Note: the PDK is modified. The flow below ran on IHP SG13G2 with a modified .lib file, in which the cells' delays, pin capacitances and power were randomly rescaled. The results are therefore not those of the original IHP SG13G2. The other PDK files (.lef, .gds, wire RC) are unchanged.

## src/rtl/shift_register_pkg.sv

```systemverilog
// rtl/shift_register_pkg.sv - shared constants and op encoding for the shift register
package shift_register_pkg;

   localparam int SHIFTREG_DEFAULT_WIDTH = 8;
   localparam logic RESET_VALUE = 1'b0;

   typedef enum logic [1:0] {
      OP_HOLD,
      OP_SHIFT,
      OP_LOAD
   } sr_op_t;

endpackage

```

## src/rtl/shift_register_if.sv

```systemverilog
// rtl/shift_register_if.sv - strobe/data bundle of the shift register
// Optional bit_count/word_done members exist only with SHIFTREG_BIT_COUNT_EN.
interface shift_register_if
   import shift_register_pkg::*;
#(
   parameter int WIDTH = SHIFTREG_DEFAULT_WIDTH
);

   logic             peripheral_clk_edge;
   logic             parallel_load;
   logic [WIDTH-1:0] parallel_data_in;
   logic             serial_data_in;
   logic [WIDTH-1:0] parallel_data_out;
   logic             serial_data_out;
`ifdef SHIFTREG_BIT_COUNT_EN
   logic [$clog2(WIDTH+1)-1:0] bit_count;
   logic                       word_done;
`endif

   modport master (
      output peripheral_clk_edge, parallel_load, parallel_data_in, serial_data_in,
`ifdef SHIFTREG_BIT_COUNT_EN
      input  bit_count, word_done,
`endif
      input  parallel_data_out, serial_data_out
   );

   modport slave (
      input  peripheral_clk_edge, parallel_load, parallel_data_in, serial_data_in,
`ifdef SHIFTREG_BIT_COUNT_EN
      output bit_count, word_done,
`endif
      output parallel_data_out, serial_data_out
   );

endinterface

```

## src/rtl/shift_register_bit_counter.sv

```systemverilog
// rtl/shift_register_bit_counter.sv - counts strobed shifts, pulses wordDone on each full word
// Instantiated only when SHIFTREG_BIT_COUNT_EN is defined.
module shift_register_bit_counter
   import shift_register_pkg::*;
#(
   parameter int WIDTH = SHIFTREG_DEFAULT_WIDTH,
   localparam int CW   = $clog2(WIDTH+1)
) (
   input  logic          clk,
   input  logic          reset,
   input  sr_op_t        op,
   output logic [CW-1:0] bitCount,
   output logic          wordDone
);

   localparam logic [CW-1:0] LastBit = CW'(WIDTH - 1);

   always_ff @(posedge clk) begin
      if (reset) begin
         bitCount <= '0;
         wordDone <= 1'b0;
      end else begin
         wordDone <= 1'b0;
         unique case (op)
            OP_LOAD: bitCount <= '0;
            OP_SHIFT: begin
               // Reaching WIDTH wraps straight to zero; WIDTH itself is never held.
               if (bitCount == LastBit) begin
                  bitCount <= '0;
                  wordDone <= 1'b1;
               end else begin
                  bitCount <= bitCount + 1'b1;
               end
            end
            default: ;
         endcase
      end
   end

endmodule

```

## src/rtl/shift_register.sv

```systemverilog
// rtl/shift_register.sv - strobe-qualified LSB-first shift register with parallel load
// Define SHIFTREG_BIT_COUNT_EN to add the bit_count/word_done word tracker.
module shift_register
   import shift_register_pkg::*;
#(
   parameter int WIDTH = SHIFTREG_DEFAULT_WIDTH
) (
   input logic               clk,
   input logic               reset,
   shift_register_if.slave   bus
);

   logic [WIDTH-1:0] mem;
   sr_op_t           op;

   // Load outranks shift; nothing happens without the edge strobe.
   always_comb begin
      op = OP_HOLD;
      if (bus.peripheral_clk_edge) begin
         op = bus.parallel_load ? OP_LOAD : OP_SHIFT;
      end
   end

   always_ff @(posedge clk) begin
      if (reset) begin
         mem <= {WIDTH{RESET_VALUE}};
      end else begin
         unique case (op)
            OP_LOAD:  mem <= bus.parallel_data_in;
            OP_SHIFT: mem <= {bus.serial_data_in, mem[WIDTH-1:1]};
            default:  mem <= mem;
         endcase
      end
   end

   assign bus.parallel_data_out = mem;
   assign bus.serial_data_out   = mem[0];

`ifdef SHIFTREG_BIT_COUNT_EN
   shift_register_bit_counter #(
      .WIDTH    (WIDTH)
   ) bitCounter (
      .clk      (clk),
      .reset    (reset),
      .op       (op),
      .bitCount (bus.bit_count),
      .wordDone (bus.word_done)
   );
`endif

endmodule

```

## src/flat_wrapper.sv

```systemverilog
// flat-port wrapper written by rule: the top's interface ports become plain ports
module shift_register_flat import shift_register_pkg::*;
#(
   parameter int WIDTH = SHIFTREG_DEFAULT_WIDTH
)
  (clk, reset, bus_peripheral_clk_edge, bus_parallel_load, bus_parallel_data_in, bus_serial_data_in, bus_parallel_data_out, bus_serial_data_out);
  shift_register_if #(.WIDTH(WIDTH)) bus_i ();
  input logic clk;
  input logic reset;
  input wire logic [$bits(bus_i.peripheral_clk_edge)-1:0] bus_peripheral_clk_edge;
  input wire logic [$bits(bus_i.parallel_load)-1:0] bus_parallel_load;
  input wire logic [$bits(bus_i.parallel_data_in)-1:0] bus_parallel_data_in;
  input wire logic [$bits(bus_i.serial_data_in)-1:0] bus_serial_data_in;
  output wire logic [$bits(bus_i.parallel_data_out)-1:0] bus_parallel_data_out;
  output wire logic [$bits(bus_i.serial_data_out)-1:0] bus_serial_data_out;
  assign bus_i.peripheral_clk_edge = bus_peripheral_clk_edge;
  assign bus_i.parallel_load = bus_parallel_load;
  assign bus_i.parallel_data_in = bus_parallel_data_in;
  assign bus_i.serial_data_in = bus_serial_data_in;
  assign bus_parallel_data_out = bus_i.parallel_data_out;
  assign bus_serial_data_out = bus_i.serial_data_out;
  shift_register #(.WIDTH(WIDTH)) u_core (.clk(clk), .reset(reset), .bus(bus_i));
endmodule
```

## config.mk

```make
export PLATFORM = ihp-sg13g2
export DESIGN_NAME = shift_register_flat
export DESIGN_NICKNAME = d
export VERILOG_FILES = /design/src/rtl/shift_register_pkg.sv /design/src/rtl/shift_register_if.sv /design/src/rtl/shift_register_bit_counter.sv /design/src/rtl/shift_register.sv /design/src/flat_wrapper.sv
export SDC_FILE = /design/constraint.sdc
export NUM_CORES = 1
export LEC_CHECK = 0
export ABC_CLOCK_PERIOD_IN_PS = 2500
export BUFFER_PORTS_ARGS = -buffer_cell sg13g2_buf_2
export CORE_AREA = 18 18 81 84
export DETAILED_ROUTE_END_ITERATION = 12
export DIE_AREA = 0 0 99 102
export LIB_FILES = /design/modified/sg13g2_stdcell_typ_1p20V_25C.lib
export MAX_ROUTING_LAYER = Metal4
export PLACE_DENSITY = 0.39
export SLEW_MARGIN = 20
export SYNTH_ARGS = -nofsm -noshare
export SYNTH_HDL_FRONTEND = slang
export SYNTH_SLANG_ARGS = --single-unit
```

## constraint.sdc

```tcl
create_clock -name clk -period 2.5 [get_ports clk]
set_clock_uncertainty 0.1 [all_clocks]
set_input_delay 0.25 -clock clk [delete_from_list [all_inputs] [get_ports clk]]
set_output_delay 0.25 -clock clk [all_outputs]
set_load 0.005 [all_outputs]
```

## ihp-sg13g2_excerpts/config.mk

```make
# Excerpt of ihp-sg13g2/config.mk
# The design's config.mk overrides what is set with ?=.
export DONT_USE_CELLS += \
sg13g2_lgcp_1 \
sg13g2_sighold \
sg13g2_slgcp_1 \
sg13g2_dfrbp_2
export IO_PLACER_V ?= Metal2
export IO_PLACER_H ?= Metal3
export CORE_MARGIN ?= 17.5
export PLACE_DENSITY ?= 0.65
export MIN_ROUTING_LAYER    ?= Metal2
export MAX_ROUTING_LAYER    ?= Metal5
```

## ihp-sg13g2_excerpts/tech.lef

```lef
# Excerpt of ihp-sg13g2/lef/sg13g2_tech.lef
LAYER Metal2
  TYPE ROUTING ;
  DIRECTION VERTICAL ;
  PITCH 0.48 ;
  WIDTH 0.20 ;
END Metal2
LAYER Metal3
  TYPE ROUTING ;
  DIRECTION HORIZONTAL ;
  PITCH 0.42 ;
  WIDTH 0.20 ;
END Metal3
LAYER Metal4
  TYPE ROUTING ;
  DIRECTION VERTICAL ;
  PITCH 0.48 ;
  WIDTH 0.20 ;
END Metal4
LAYER Metal5
  TYPE ROUTING ;
  DIRECTION HORIZONTAL ;
  PITCH 0.42 ;
  WIDTH 0.20 ;
END Metal5
# Excerpt of ihp-sg13g2/lef/sg13g2_stdcell.lef
SITE CoreSite
  CLASS CORE ;
  SIZE 0.48 BY 3.78 ;
END CoreSite
```

## ihp-sg13g2_excerpts/setRC.tcl

```tcl
# Excerpt of ihp-sg13g2/setRC.tcl
# kohm/um and pF/um, for estimates until the routed wires are extracted.
set_layer_rc -layer Metal2 -resistance 2.53519E-03 -capacitance 1.69121E-04
set_layer_rc -layer Metal3 -resistance 1.54329E-03 -capacitance 1.82832E-04
set_layer_rc -layer Metal4 -resistance 6.31424E-04 -capacitance 1.66454E-04
set_layer_rc -layer Metal5 -resistance 6.84051E-04 -capacitance 8.57431E-05
set_wire_rc -signal -resistance 2.07259E-03 -capacitance 1.73072E-04
set_wire_rc -clock -resistance 2.48603E-03 -capacitance 1.44812E-04
```

## ihp-sg13g2_excerpts/modified/cells.lib

```liberty
/* modified .lib: these are not the original PDK's values */
/* Excerpt of the modified library that the flow read. Cells: for some kinds of gate, the type with
   the most instances after synthesis (run 1). It also covers part of the worst setup path after
   layout (run 1). Delay tables are given for some arcs of that path, cut to the rows and columns
   near its slews and loads. The other tables are samples, cut to their first index points. Other
   cells, attributes and tables are omitted. */
/* /design/modified/sg13g2_stdcell_typ_1p20V_25C.lib (modified) */
library (sg13g2_stdcell_typ_1p20V_25C) {
  delay_model : table_lookup;
  capacitive_load_unit (1,pf);
  leakage_power_unit : "1pW";
  time_unit : "1ns";
  voltage_unit : "1V";
  nom_voltage : 1.2;
  power_lut_template (POWER_7x7ds1) {
    variable_1 : input_transition_time;
    variable_2 : total_output_net_capacitance;
  }
  lu_table_template (TIMING_DELAY_7x7ds1) {
    variable_1 : input_net_transition;
    variable_2 : total_output_net_capacitance;
  }
  power_lut_template (passive_POWER_7x1ds1) {
    variable_1 : input_transition_time;
  }
  cell (sg13g2_a21oi_1) {
    area : 9.072;
    cell_leakage_power : 148.82;
    pin (Y) {
      direction : "output";
      function : "!((A1*A2)+B1)";
      timing () {
        related_pin : "A1";
        timing_sense : negative_unate;
        timing_type : combinational;
        cell_rise (TIMING_DELAY_7x7ds1) {
          index_1 ("0.0186, 0.0966, 0.174");
          index_2 ("0.001, 0.0234");
          values ( \
            "0.050663, 0.192999", \
            "0.0784596, 0.228055", \
            "0.0936755, 0.257528" \
          );
        }
      }
    }
    pin (A1) {
      direction : "input";
      capacitance : 0.0037674;
    }
    pin (A2) {
      direction : "input";
      capacitance : 0.00381186;
    }
    pin (B1) {
      direction : "input";
      capacitance : 0.00359786;
    }
  }
  cell (sg13g2_buf_16) {
    area : 45.36;
    cell_leakage_power : 2327.46;
    pin (X) {
      direction : "output";
      function : "A";
      internal_power () {
        related_pin : "A";
        rise_power (POWER_7x7ds1) {
          index_1 ("0.0186, 0.0966, 0.174");
          index_2 ("0.001, 0.3744");
          values ( \
            "0.107674, 0.119823", \
            "0.105981, 0.114413", \
            "0.107705, 0.112565" \
          );
        }
      }
    }
    pin (A) {
      direction : "input";
      capacitance : 0.0144924;
    }
  }
  cell (sg13g2_buf_2) {
    area : 9.072;
    pin (X) {
      direction : "output";
      function : "A";
      timing () {
        related_pin : "A";
        timing_sense : positive_unate;
        timing_type : combinational;
        cell_rise (TIMING_DELAY_7x7ds1) {
          index_1 ("0.0966, 0.174");
          index_2 ("0.001, 0.0468, 0.078");
          values ( \
            "0.155224, 0.27344, 0.34601", \
            "0.195437, 0.316112, 0.388794" \
          );
        }
      }
    }
    pin (A) {
      direction : "input";
      capacitance : 0.00222637;
    }
  }
  cell (sg13g2_dfrbpq_1) {
    area : 48.9888;
    cell_leakage_power : 724.933;
    pin (Q) {
      direction : "output";
      function : "IQ";
      timing () {
        related_pin : "CLK";
        timing_sense : non_unate;
        timing_type : rising_edge;
        cell_rise (TIMING_DELAY_7x7ds1) {
          index_1 ("0.0186, 0.0966, 0.174");
          index_2 ("0.001, 0.0234, 0.039");
          values ( \
            "0.201642, 0.285807, 0.341685", \
            "0.250109, 0.335016, 0.391043", \
            "0.283222, 0.367973, 0.423986" \
          );
        }
      }
    }
    pin (CLK) {
      direction : "input";
      capacitance : 0.00238192;
      internal_power () {
        rise_power (passive_POWER_7x1ds1) {
          index_1 ("0.0186, 0.0966");
          values ( \
            "0.0114887, 0.0110869" \
          );
        }
      }
    }
    pin (D) {
      direction : "input";
      capacitance : 0.00122087;
    }
    pin (RESET_B) {
      direction : "input";
      capacitance : 0.00437453;
    }
    ff (IQ,IQN) {
      clear : "RESET_B'";
      clocked_on : "CLK";
      next_state : "D";
    }
  }
  cell (sg13g2_inv_1) {
    area : 5.4432;
    cell_leakage_power : 83.1642;
    pin (Y) {
      direction : "output";
      function : "!(A)";
      timing () {
        related_pin : "A";
        timing_sense : negative_unate;
        timing_type : combinational;
        cell_rise (TIMING_DELAY_7x7ds1) {
          index_1 ("0.0186, 0.0966, 0.174");
          index_2 ("0.001, 0.0234, 0.039");
          values ( \
            "0.0335205, 0.138382, 0.208863", \
            "0.0649284, 0.207628, 0.280917", \
            "0.0806187, 0.262479, 0.344316" \
          );
        }
      }
    }
    pin (A) {
      direction : "input";
      capacitance : 0.00372769;
    }
  }
  cell (sg13g2_nand2b_1) {
    area : 9.072;
    cell_leakage_power : 213.506;
    pin (Y) {
      direction : "output";
      function : "!(!A_N*B)";
      timing () {
        related_pin : "A_N";
        timing_sense : positive_unate;
        timing_type : combinational;
        cell_rise (TIMING_DELAY_7x7ds1) {
          index_1 ("0.0186, 0.0966");
          index_2 ("0.001, 0.0234, 0.039");
          values ( \
            "0.0520899, 0.117563, 0.161084", \
            "0.0854411, 0.151485, 0.195193" \
          );
        }
      }
    }
    pin (A_N) {
      direction : "input";
      capacitance : 0.00273546;
    }
    pin (B) {
      direction : "input";
      capacitance : 0.00369095;
    }
  }
  cell (sg13g2_o21ai_1) {
    area : 9.072;
    cell_leakage_power : 210.222;
    pin (Y) {
      direction : "output";
      function : "!((A1+A2)*B1)";
      timing () {
        related_pin : "A1";
        timing_sense : negative_unate;
        timing_type : combinational;
        cell_rise (TIMING_DELAY_7x7ds1) {
          index_1 ("0.0186, 0.0966, 0.174");
          index_2 ("0.001, 0.0234, 0.039");
          values ( \
            "0.114299, 0.382402, 0.565983", \
            "0.163046, 0.437815, 0.621879", \
            "0.194742, 0.485238, 0.669976" \
          );
        }
      }
      internal_power () {
        related_pin : "B1";
        rise_power (POWER_7x7ds1) {
          index_1 ("0.0186, 0.0966");
          index_2 ("0.001, 0.0234");
          values ( \
            "0.00141543, 0.00184466", \
            "0.00128725, 0.0016474" \
          );
        }
      }
    }
    pin (A1) {
      direction : "input";
      capacitance : 0.00424815;
    }
    pin (A2) {
      direction : "input";
      capacitance : 0.00420916;
    }
    pin (B1) {
      direction : "input";
      capacitance : 0.00404413;
    }
  }
  cell (sg13g2_tiehi) {
    area : 7.2576;
    cell_leakage_power : 63.292;
    pin (L_HI) {
      direction : "output";
      function : "1";
    }
  }
}
```

Results with the modified .lib:
# Word level (Yosys, flattened, before mapping)
# Index checks and enable logic that the tools add are counted.
# totals
regBits	8
output_inout_bits	9
elab_cells	7
# op_classes
n_eq_ne	2
mux	3
n_reduce_logical	1
# ops
op	n
case mux 8 bit (2 select lines)	1
2-to-1 mux 2 bit	2
equality test 2 x 1 -> 1 bit (second input constant)	1
equality test 2 bit (second input constant)	1
nonzero test 2 bit	1

# Longest topological paths before layout
# Gate-level depths: netlist (run 1).
# logic_depth
ltp_word	4
depth_mapped	5
mapped_depth_nobuf	3

# Least setup slack after synthesis (run 1)
# Ideal clock, no wire load.
# synth_timing
path_kind	in2reg
start	in bus_peripheral_clk_edge
end	reg u_core.mem[0], in the netlist u_core.bus.parallel_data_out[0]
setup_time_ps	164
arrival_ps	727
path_slack_ps	1509
stages	4
path_cell_list	buf_8 buf_8 o21ai_1 a21oi_1
# synth_via
elab_chain_len	3
elab_cells_between_ends	5
# synth_rtl
item	line	text
start, declared	flat_wrapper.sv:10	input wire logic [$bits(bus_i.peripheral_clk_edge)-1:0] bus_peripheral_clk_edge;
2-to-1 mux 2 bit *	shift_register.sv:19	if (bus.peripheral_clk_edge) begin
equality test 2 x 1 -> 1 bit / equality test 2 bit (equally long branches)	shift_register.sv:28	unique case (op)
case mux 8 bit (2 select lines) / nonzero test 2 bit (equally long branches)	n/a	
end signal, assigned	shift_register.sv:29	OP_LOAD: mem <= bus.parallel_data_in;
end signal, assigned	shift_register.sv:30	OP_SHIFT: mem <= {bus.serial_data_in, mem[WIDTH-1:1]};
end signal, assigned	shift_register.sv:31	default: mem <= mem;
end, declared	shift_register.sv:13	logic [WIDTH-1:0] mem;
# Every way passes the cells marked *; elsewhere a longest branch is shown, timed or not.
# A chain may end at the register's enable or synchronous reset.

# Final worst setup path (run 1)
# layout_timing
start	reg u_core.mem[2], in the netlist u_core.bus.parallel_data_out[2]
end	out bus_parallel_data_out[2]
# layout_lines
item	line	text
start signal, assigned	shift_register.sv:26	mem <= {WIDTH{RESET_VALUE}};
start signal, assigned	shift_register.sv:29	
start signal, assigned	shift_register.sv:30	
end, declared	flat_wrapper.sv:14	output wire logic [$bits(bus_i.parallel_data_out)-1:0] bus_parallel_data_out;
# No word-level cell between the ends.

# The excerpt's cells in the synthesized netlist (run 1)
# synth_cells_by_type
cell_type	n	total_area_um2
o21ai_1	16	145.2
dfrbpq_1	8	391.9
a21oi_1	8	72.6
nand2b_1	8	72.6
buf_16	2	90.7
tiehi	1	7.3
inv_1	1	5.4
types not in the excerpt (2)	3	54.4
total	47	840.1

# Worst setup path after layout (run 1), arc by arc
# With extracted wires. A load is pins plus wire; the timer also models wire resistance, so a delay can differ from the table's value at that load.
# layout_path_start
path_kind	reg2out
launch_clk_at_ns	0.2629
# layout_path_arcs
cell_type	pins	edges	wire_delay_in_ns	in_slew_ns	load_pF	arc_delay_ns	t_out_ns
dfrbpq_1	CLK -> Q	rise -> rise	0.0000	0.0765	0.0166	0.2967	0.5596
buf_2	A -> X	rise -> rise	0.0001	0.0976	0.0076	0.1728	0.7325
# layout_path_end
arrival_ns	0.7326
t_required_ns	2.1500
path_slack_ns	1.4174

Results with the modified .lib:
==> reports/qor.txt, run 1 <==
GRT Util Overall: 3.43%
CP endpoint kind: output port
Worst path bufs/invs: 1
Vias in the first global route: 421
Postcts setup bufs: 0
Max-fanout violation count: 0
Startpoint Class: register
CP max FO: 3
Worst path required time: 2.15 ns
Layout cell share with drive strength beyond 1: 31.2%
CTS tree: done
DRT Metal2 WL: 986 microns
Ant. Diodes: 0
CTS resizes: 0
GP Congestion: 0.590
Unique masters post-synth: 9
Routed vias/inst: 4.90
Syn avg cell area: 17.9 sq um
Crit-path max cell delay: 0.30 ns
Residual DRC: 0
Yosys warning count: 1
Final HPWL DP: 1.38 mm
Hold-fix buffers, CTS: 0
Synthesis-to-layout area growth: 18.1%
Largest net degree at the start of global routing: 9
Metal3 routed WL: 704 microns
Max-cap violations: 0
Final setup TNS: 0 ns
Synthesized area: 840 sq um
Clock-pin slew of the registers on the worst-case setup and hold paths: 0.08 ns
Initial DRC count: 15
Nets: 92
Fin crit period: 1.08 ns
Congestion Overflow GR: 0
Sink Count: 8
Row cnt: 17
Flops & latches, synth: 8
Register area: 392 sq um
CP delay by family, top: flip-flops
Number of flip-flops in the largest register: 8
Commonest non-fill, non-tap cells in the layout: buf_2, o21ai_1
Top-Level Pins: 22
Number of antenna violations at the first check in global routing: 0
Clock Tree Buf Depth: 2
Synthesized instance count: 47
Final Hold Fails: 0
Worst slew pin tran: 0.315 ns
Sequential area share after synthesis: 46.7%
Core Box Area: 0.00401 sq mm
Crit-path slowest cell: dfrbpq_1
Slew headroom: 87.4%
Well tap count: 0
Port bufs: 21
Final setup violating endpoints: 0
Worst hold path type: primary input to register
RSZ-0062 raised after global routing: false
First-pass GRT wire length: 2.53 mm
CTS buffer count: 3
Setup WS post-layout: 1.42 ns
Critical-path cell list: buf_2
Latest clock arrival within the worst-skew pair: 0.26 ns
Die extent in y: 102 microns
Routed WL: 1.69 mm
Total number of vias: 377
Area of the multi-input gates: 290 sq um
Crit path DAT: 0.73 ns
Filler Cell Count: 288
H-tree depth: 1
Max Slew Vio Count: 0
Die area: 0.0101 sq mm
LEAKAGE: 215 nW
Drt wl/cell: 22.0 microns
Status: complete, no violations
Setup CP Type: register to output port
Final Cycle Share: 43.3%
Pwr dens: 296 mW/mm^2
Max Freq: 924 MHz
Die width: 99 microns
Peak VDD IR: 0.00146 V
Antenna viol nets, final: 0
Commonest non-fill, non-tap cell in the layout: buf_2
Drt pass-1 iters: 5
Metal4 wire length: 2 microns
CTS root buffer: buf_2
Pre-CTS setup slack: 1.20 ns
Starting Density: 21.0%
where the power goes:
| group | total, W | switching [W] | internal [W] |
|---|---|---|---|
| Combinational | 0.0000394 | 0.0000172 | 0.0000221 |
| Clock | 0.0000609 | 0.0000260 | 0.0000346 |
| Sequential | 0.000193 | 0.00000472 | 0.000189 |
Yosys cell counts:
cell | n | area (sq um)
buf_1 | 1 | 7.26
buf_8 | 2 | 47.2
tiehi | 1 | 7.26
dfrbpq_1 | 8 | 392
buf_16 | 2 | 90.7
inv_1 | 1 | 5.44
nand2b_1 | 8 | 72.6
o21ai_1 | 16 | 145
a21oi_1 | 8 | 72.6
layout make-up:
cell class	instances	share of cell area, %
Inverter	1	0.548
Tie cell	8	5.85
Timing Repair Buffer	25	22.1
Multi-Input combinational cell	32	29.3
Clock buffer	3	2.74
Sequential cell	8	39.5
logic make-up (layout without fill, tap and decap cells):
group | count (synthesis) | count (layout) | synth area share, %
AND/OR/NAND/NOR | 8 | 8 | 8.64
flip-flops | 8 | 8 | 46.7
other | 1 | 8 | 0.864
buffers and inverters | 6 | 29 | 17.9
AO/OA/AOI/OAI | 24 | 24 | 25.9
final timing paths:
| path | startpoint | to | slack, ns | cells past startpoint |
|---|---|---|---|---|
| hold reg to reg | u_core.bus.parallel_data_out[7] | u_core.bus.parallel_data_out[7] | 0.43 | 2 |
| setup reg to reg | u_core.bus.parallel_data_out[2] | u_core.bus.parallel_data_out[1] | 1.65 | 2 |
| hold / removal | bus_peripheral_clk_edge | u_core.bus.parallel_data_out[4] | 0.13 | 2 |
| setup / recovery | u_core.bus.parallel_data_out[2] | bus_parallel_data_out[2] | 1.42 | 1 |
per-stage QoR:
step                utilization, %  cell area (sq um)  hold WS [ns]  std cells  total power, W
global route                  24.8                992         0.111         77        0.000308
floorplan                        -                891         0.369         54        0.000228
finish                        24.8                992         0.129         77        0.000294
global placement              24.1                965         0.404         74        0.000237
CTS                           24.8                992         0.116         77        0.000297
detailed placement            24.1                965         0.405         74        0.000237
per-layer routing:
layer	part of all wire, %	GRT usage (%)	up-vias
Metal5	0	-	-
Metal4	0.12	0	0
Metal3	42	4.12	2
Metal2	58	5.97	156
Metal1	-	-	219
Note: power is estimated with default switching activity, not from simulation.
==> run 2: changes to the inputs <==
--- a/config.mk
+++ b/config.mk
@@ -5,14 +5,15 @@
 export SDC_FILE = /design/constraint.sdc
 export NUM_CORES = 1
 export LEC_CHECK = 0
-export ABC_CLOCK_PERIOD_IN_PS = 2500
+export ABC_AREA = 1
+export ABC_CLOCK_PERIOD_IN_PS = 900
 export BUFFER_PORTS_ARGS = -buffer_cell sg13g2_buf_2
 export CORE_AREA = 18 18 81 84
 export DETAILED_ROUTE_END_ITERATION = 12
 export DIE_AREA = 0 0 99 102
 export LIB_FILES = /design/modified/sg13g2_stdcell_typ_1p20V_25C.lib
 export MAX_ROUTING_LAYER = Metal4
-export PLACE_DENSITY = 0.39
+export PLACE_DENSITY = 0.44
 export SLEW_MARGIN = 20
 export SYNTH_ARGS = -nofsm -noshare
 export SYNTH_HDL_FRONTEND = slang
==> constraint.sdc (replaced) <==
create_clock -name clk -period 0.9 [get_ports clk]
set_clock_uncertainty 0.1 [all_clocks]
set_input_delay 0.09 -clock clk [delete_from_list [all_inputs] [get_ports clk]]
set_output_delay 0.09 -clock clk [all_outputs]
set_load 0.005 [all_outputs]
Results with the modified .lib:
==> run 2 against run 1 <==
Non-clock buffer count increased by 4. Critical path type unchanged. Cell count increased by 36%. First-iteration DRC count decreased by 20%. Routed wire length increased by 7.3%. Largest cell class unchanged. Largest power group unchanged. Via count increased by 15%. Synthesized area increased by 15%.
==> reports/qor.txt, run 2 <==
Sink Count: 8 (unchanged)
Number of flip-flops in the largest register: 8 (unchanged)
Min Hold Slack: 0.0463 ns (was 0.129 ns)
Worst slew pin tran: 0.158 ns (was 0.315 ns)
GP Congestion: 0.593 (was 0.590)
Post-synth top cells: inv_1, nand2_1 (was o21ai_1, a21oi_1, dfrbpq_1, nand2b_1)
Post-DP Area: 0.00112 sq mm (was 965 sq um)
CP delay by family, top: flip-flops (unchanged)
CTS tree: done (unchanged)
Clock Tree Buf Depth: 2 (unchanged)
Max-fanout violation count: 0 (unchanged)
Final setup violating endpoints: 0 (unchanged)
Setup WS post-layout: 0.0197 ns (was 1.42 ns)
Post-route cell area: 0.00119 sq mm (was 992 sq um)
Core Box Area: 0.00401 sq mm (unchanged)
H-tree depth: 1 (unchanged)
Hold Crit Depth: 5 (was 2)
Depth of the worst register-to-register path: 5 (was 2)
Status: complete, no violations (unchanged)
First-pass GRT wire length: 2.89 mm (was 2.53 mm)
Clock-pin slew of the registers on the worst-case setup and hold paths: 0.08 ns (about the same)
Commonest non-fill, non-tap cells in the layout: buf_2, nand2_1, inv_1 (was buf_2, o21ai_1)
Crit-path slowest cell: dfrbpq_2 (was dfrbpq_1)
Clock share of power: 20.4% (was 20.7%)
Crit-path max cell delay: 0.29 ns (was 0.30 ns)
Final Hold Fails: 0 (unchanged)
Worst path bufs/invs: 1 (unchanged)
Crit path DAT: 0.69 ns (was 0.73 ns)
Setup CP Type: register to output port (unchanged)
Flops & latches, synth: 8 (unchanged)
R2R setup slack: 0.03 ns (was 1.65 ns)
Drt wl/cell: 17.3 microns (was 22.0 microns)
Largest net degree at the start of global routing: 9 (unchanged)
GRT Util Overall: 3.79% (was 3.43%)
Sequential area share after synthesis: 40.5% (was 46.7%)
Worst path required time: 0.71 ns (was 2.15 ns)
CTS root buffer: buf_2 (unchanged)
Die extent in y: 102 microns (unchanged)
Die area: 0.0101 sq mm (unchanged)
LEAKAGE: 199 nW (was 215 nW)
Row cnt: 17 (unchanged)
Latest clock arrival within the worst-skew pair: 0.27 ns (was 0.26 ns)
Starting Density: 24.1% (was 21.0%)
Drt pass-1 iters: 2 (was 5)
Commonest non-fill, non-tap cell in the layout: buf_2 (unchanged)
Sw Pwr: 0.000146 W (was 0.0000480 W)
Well tap count: 0 (unchanged)
Leading post-synthesis cells by cell area: dfrbpq_1, nand2_1, buf_16 (was dfrbpq_1, o21ai_1, buf_16)
CP endpoint kind: output port (unchanged)
Routed WL: 1.82 mm (was 1.69 mm)
Peak VDD IR: 0.00204 V (was 0.00146 V)
HP Start: bus_serial_data_in (was bus_peripheral_clk_edge)
Vias in the first global route: 468 (was 421)
RSZ-0062 raised after global routing: true (was false)
Critical-path cell list: buf_2 (unchanged)
Syn avg cell area: 13.6 sq um (was 17.9 sq um)
Max-cap violations: 0 (unchanged)
Synth Flop Type: dfrbpq_1 (unchanged)
Congestion Overflow GR: 0 (unchanged)
Synthesized area: 967 sq um (was 840 sq um)
Hold Path End: u_core.bus.parallel_data_out[7] (was u_core.bus.parallel_data_out[4])
Combinational power share: 16.5% (was 13.4%)
Ant. Diodes: 0 (unchanged)
Nets: 120 (was 92)
Top-Level Pins: 22 (unchanged)
Final Cycle Share: 97.8%
Die width: 99 microns (unchanged)
CP max FO: 3 (unchanged)
Pre-CTS setup slack: -0.0280 ns (was 1.20 ns)
Max Freq: 1140 MHz
Filler Cell Count: 295 (was 288)
Number of antenna violations at the first check in global routing: 0 (unchanged)
Residual DRC: 0 (unchanged)
Total number of vias: 434 (was 377)
Initial DRC count: 12 (was 15)
Pwr dens: 718 mW/mm^2 (was 296 mW/mm^2)
Inst Count DP: 99 (was 74)
Max Slew Vio Count: 0 (unchanged)
Non-filler cells, final: 105 (was 77)
Routed vias/inst: 4.13 (was 4.90)
Final HPWL DP: 1.52 mm (was 1.38 mm)
Int Power: 0.000711 W (was 0.000245 W)
Slew headroom: 93.7% (was 87.4%)
Critical R2R Capture: u_core.bus.parallel_data_out[1] (unchanged)
Sequential power share: 63.1% (was 65.9%)
CTS buffer count: 3 (unchanged)
Layout cell share with drive strength beyond 1: 35.2% (was 31.2%)
R2r startpoint: u_core.bus.parallel_data_out[2] (unchanged)
Synthesized instance count: 71 (was 47)
Port bufs: 21 (unchanged)
Startpoint Class: register (unchanged)
Antenna viol nets, final: 0 (unchanged)
Yosys warning count: 1 (unchanged)
Cell taking the most area after synthesis: dfrbpq_1 (unchanged)
Fin crit period: 0.880 ns
Synthesis-to-layout area growth: 23.5% (was 18.1%)
Sw frac: 17.0% (was 16.3%)
Unique masters post-synth: 12 (was 9)
Share of the synthesized area in the top cell type: 40.5% (was 46.7%)
Worst hold path type: primary input to register (unchanged)
run 2: area by class of cell:
class	instances	area [sq um]	share of cell area (%)
inverters	17	98.0	8.21
repair buffers	29	270	22.6
flip-flops and latches	8	406	34.0
multi-input cells	40	334	28.0
tie cells	8	58.1	4.86
clock buffers	3	27.2	2.28
run 2: power by group through the flow:
stage          Sequential (W)  Combinational (W)  Clock (W)
6_report             0.000542           0.000141   0.000175
3_5_place_dp         0.000546           0.000133          0
3_3_place_gp         0.000545           0.000132          0
2_1_floorplan        0.000544          0.0000995          0
4_1_cts              0.000540           0.000134   0.000179
5_1_grt              0.000542           0.000159   0.000197
run 2: timing repair:
action                                  4_1_cts  5_1_grt
gates resized for setup                       6        3
hold endpoints to repair                      0        0
setup buffers                                 0        3
endpoints found under the setup margin        9       10
hold buffers                                  0        0
run 2: metal layers:
metal | part of all wire, % | wire [microns] | up-vias | track usage, %
Metal1 | - | - | 275 | -
Metal2 | 63 | 1150 | 157 | 7.85
Metal3 | 36 | 662 | 2 | 3.57
Metal4 | 0.33 | 6 | 0 | 0
Metal5 | 0 | 0 | - | -
run 2: per-stage QoR:
step,utilization [%],total power (W),TNS [ns]
after floorplan,-,0.000644,0
after global placement,27.8,0.000678,-0.131
after detailed placement,27.8,0.000679,-0.149
after CTS,28.8,0.000853,-0.0629
after global routing,29.8,0.000898,-0.369
final,29.8,0.000858,0
run 2: how the worst max path moves through the flow:
stage	endpoint	cells past startpoint	startpoint
2_1_floorplan	u_core.bus.parallel_data_out[0]	6	bus_parallel_load
3_3_place_gp	u_core.bus.parallel_data_out[3]	5	bus_peripheral_clk_edge
3_5_place_dp	u_core.bus.parallel_data_out[6]	6	bus_parallel_load
4_1_cts	bus_parallel_data_out[6]	1	u_core.bus.parallel_data_out[6]
5_1_grt	bus_parallel_data_out[6]	1	u_core.bus.parallel_data_out[6]
6_report	bus_parallel_data_out[7]	1	u_core.bus.parallel_data_out[7]
run 2: logic make-up after synthesis:
logic type / count (synthesis) / synth area share [%]
AND/OR/NAND/NOR: 32 / 27.0
AO/OA/AOI/OAI: 8 / 7.50
other: 1 / 0.750
flip-flops: 8 / 40.5
buffers and inverters: 22 / 24.2
==> run 3: changes to the inputs <==
--- a/config.mk
+++ b/config.mk
@@ -8,6 +8,7 @@
 export ABC_AREA = 1
 export ABC_CLOCK_PERIOD_IN_PS = 900
 export BUFFER_PORTS_ARGS = -buffer_cell sg13g2_buf_2
+export CAP_MARGIN = 10
 export CORE_AREA = 18 18 81 84
 export DETAILED_ROUTE_END_ITERATION = 12
 export DIE_AREA = 0 0 99 102
@@ -17,4 +18,5 @@
 export SLEW_MARGIN = 20
 export SYNTH_ARGS = -nofsm -noshare
 export SYNTH_HDL_FRONTEND = slang
+export SYNTH_HIERARCHICAL = 1
 export SYNTH_SLANG_ARGS = --single-unit
Results with the modified .lib:
==> run 3 against run 2 <==
Cell area up 2.9%. Synthesized cell count unchanged. Routed wire length up 3.5%. Non-clock buffer count up 3. Sequential cell count unchanged. Via count up 9.2%. Worst setup slack worse by 0.00056 ns. Hold slack better by 0.0068 ns. Die area unchanged. First-iteration DRC count up 110%. Total power up 0.82%. Largest power group unchanged.
==> reports/qor.txt, run 3 <==
Non-filler cells, final: 108 (was 105)
Syn avg cell area: 13.6 sq um (unchanged)
Worst slew pin tran: 0.172 ns (was 0.158 ns)
Filler Cell Count: 303 (was 295)
Pre-CTS setup slack: -0.0270 ns (was -0.0280 ns)
Max-fanout violation count: 0 (unchanged)
Int Power: 0.000720 W (was 0.000711 W)
Die width: 99 microns (unchanged)
Crit-path max cell delay: 0.29 ns (about the same)
Crit path DAT: 0.90 ns (was 0.69 ns)
Sw frac: 16.7% (was 17.0%)
Setup WS post-layout: 0.0191 ns (was 0.0197 ns)
Core Box Area: 0.00401 sq mm (unchanged)
Largest net degree at the start of global routing: 9 (unchanged)
Commonest non-fill, non-tap cell in the layout: buf_2 (unchanged)
Post-synth top cells: inv_1, nand2_1 (unchanged)
Total number of vias: 474 (was 434)
Pwr dens: 704 mW/mm^2 (was 718 mW/mm^2)
Row cnt: 17 (unchanged)
Synthesized area: 967 sq um (unchanged)
Synthesized instance count: 71 (unchanged)
Register area: 406 sq um (unchanged)
LEAKAGE: 197 nW (was 199 nW)
Peak VDD IR: 0.00519 V (was 0.00204 V)
Final setup violating endpoints: 0 (unchanged)
Total Power: 0.000865 W (was 0.000858 W)
Final Cycle Share: 97.9% (was 97.8%)
Max Freq: 1140 MHz (about the same)
Yosys warning count: 4 (was 1)
Worst hold path type: primary input to register (unchanged)
Startpoint Class: register (unchanged)
CTS buffer count: 3 (unchanged)
CTS root buffer: buf_2 (unchanged)
Die area: 0.0101 sq mm (unchanged)
Final HPWL DP: 1.48 mm (was 1.52 mm)
Sink Count: 8 (unchanged)
Cell taking the most area after synthesis: dfrbpq_1 (unchanged)
HP Start: bus_serial_data_in (unchanged)
Die extent in y: 102 microns (unchanged)
Routed vias/inst: 4.39 (was 4.13)
Flops & latches, synth: 8 (unchanged)
Sequential area share after synthesis: 40.5% (unchanged)
Initial DRC count: 25 (was 12)
Crit-path slowest cell: dfrbpq_2 (unchanged)
Unique masters post-synth: 12 (unchanged)
Worst path bufs/invs: 2 (was 1)
Setup CP Type: register to register (was register to output port)
Routed WL: 1.88 mm (was 1.82 mm)
Number of flip-flops in the largest register: 8 (unchanged)
Port bufs: 21 (unchanged)
RSZ-0062 raised after global routing: true (unchanged)
Starting Density: 24.1% (unchanged)
Synthesis-to-layout area growth: 27.0% (was 23.5%)
Combinational power share: 17.6% (was 16.5%)
Post-DP Area: 0.00113 sq mm (was 0.00112 sq mm)
GP Congestion: 0.601 (was 0.593)
Vias in the first global route: 484 (was 468)
Top-Level Pins: 22 (unchanged)
Nets: 123 (was 120)
Ant. Diodes: 0 (unchanged)
GRT Util Overall: 3.84% (was 3.79%)
Clock-pin slew of the registers on the worst-case setup and hold paths: 0.08 ns (about the same)
Hold Crit Depth: 5 (unchanged)
CTS tree: done (unchanged)
Max Slew Vio Count: 0 (unchanged)
Slew headroom: 93.1% (was 93.7%)
CP endpoint kind: register (was output port)
Worst path required time: 0.92 ns (was 0.71 ns)
R2r startpoint: u_core/bus.parallel_data_out[3] (was u_core.bus.parallel_data_out[2])
Inst Count DP: 101 (was 99)
Final Hold Fails: 0 (unchanged)
CP delay by family, top: flip-flops (unchanged)
Clock share of power: 19.7% (was 20.4%)
Drt wl/cell: 17.4 microns (was 17.3 microns)
Latest clock arrival within the worst-skew pair: 0.27 ns (about the same)
Post-route cell area: 0.00123 sq mm (was 0.00119 sq mm)
Drt pass-1 iters: 4 (was 2)
Critical R2R Capture: u_core/bus.parallel_data_out[2] (was u_core.bus.parallel_data_out[1])
CP max FO: 3 (unchanged)
Synth Flop Type: dfrbpq_1 (unchanged)
Leading post-synthesis cells by cell area: dfrbpq_1, nand2_1, buf_16 (unchanged)
Well tap count: 0 (unchanged)
Critical-path cell list: buf_1 > nand2b_1 > nand3_1 > nand2_1 > inv_1 (was buf_2)
Share of the synthesized area in the top cell type: 40.5% (unchanged)
Commonest non-fill, non-tap cells in the layout: buf_2, nand2_1, inv_1 (unchanged)
Fin crit period: 0.881 ns (was 0.880 ns)
Sw Pwr: 0.000145 W (was 0.000146 W)
Max-cap violations: 0 (unchanged)
Congestion Overflow GR: 0 (unchanged)
Antenna viol nets, final: 0 (unchanged)
First-pass GRT wire length: 2.96 mm (was 2.89 mm)
Hold-fix buffers, CTS: 0 (unchanged)
Depth of the worst register-to-register path: 5 (unchanged)
R2R setup slack: 0.02 ns (was 0.03 ns)
Number of antenna violations at the first check in global routing: 0 (unchanged)
Hold Path End: u_core/bus.parallel_data_out[7] (was u_core.bus.parallel_data_out[7])
Area of the multi-input gates: 334 sq um (unchanged)
Clock Tree Buf Depth: 2 (unchanged)
Sequential power share: 62.7% (was 63.1%)
Status: complete, no violations (unchanged)
Residual DRC: 0 (unchanged)
Layout cell share with drive strength beyond 1: 33.3% (was 35.2%)
H-tree depth: 1 (unchanged)
[run 3: cell count changes in the layout (fill, tap and decap cells not counted), sizes merged]
cell and delta:
buf +3
[run 3: stage by stage]
step / setup TNS [ns] / hold WS (ns) / utilization, %
after floorplan: 0 / 0.208 / -
after global placement: -0.127 / 0.338 / 28.1
after detailed placement: -0.0899 / 0.338 / 28.1
after CTS: -0.0000648 / 0.0448 / 29.1
after global routing: -0.309 / 0.0484 / 30.6
final: 0 / 0.0531 / 30.6
[run 3: worst max-delay path by stage]
stage | from | end | slack, ns | cells after the start
final | u_core/bus.parallel_data_out[3] | u_core/bus.parallel_data_out[2] | 0.02 | 5
after global routing | u_core/bus.parallel_data_out[4] | bus_parallel_data_out[4] | -0.04 | 1
after CTS | u_core/bus.parallel_data_out[5] | bus_parallel_data_out[5] | -0.00006 | 1
after detailed placement | bus_parallel_load | u_core/bus.parallel_data_out[6] | -0.03 | 6
after global placement | bus_parallel_load | u_core/bus.parallel_data_out[6] | -0.03 | 6
after floorplan | bus_parallel_load | u_core/bus.parallel_data_out[0] | 0.12 | 6
[run 3: metal layers]
metal   track usage (%)  share of wire [%]  wire length (microns)
Metal3             4.65                 44                    833
Metal5                -                  0                      0
Metal4                0                  0                      0
Metal2             6.68                 56                   1050
[run 3: logic make-up (layout without fill, tap and decap cells)]
group / after synthesis / after routing / share of synthesized area (%)
AO/OA/AOI/OAI: 8 / 8 / 7.50
buffers and inverters: 22 / 52 / 24.2
other: 1 / 8 / 0.750
AND/OR/NAND/NOR: 32 / 32 / 27.0
flip-flops: 8 / 8 / 40.5
[run 3: layout make-up]
type | instances | area share (%)
clock buffers | 3 | 2.22
inverters | 17 | 7.98
multi-input cells | 40 | 27.2
flip-flops and latches | 8 | 33.1
tie cells | 8 | 4.73
repair buffers | 32 | 24.8
[run 3: power by group through the flow]
stage                     Clock (W)  Sequential [W]  Combinational [W]
after floorplan                   0        0.000544          0.0000994
after global placement            0        0.000545           0.000135
after detailed placement          0        0.000545           0.000134
after CTS                  0.000181        0.000540           0.000135
after global routing       0.000198        0.000542           0.000168
final                      0.000170        0.000542           0.000152
[run 3: worst min-delay path: stages]
cell and delay [ns]:
buf_2 0.09, nand2b_1 0.04, nand3_1 0.07, nand2_1 0.04, inv_1 0.04
[run 3: what timing repair did]
action                                  4_1_cts  5_1_grt
setup buffers                                 0        4
resized for setup                             7        3
endpoints found under the setup margin        7        9
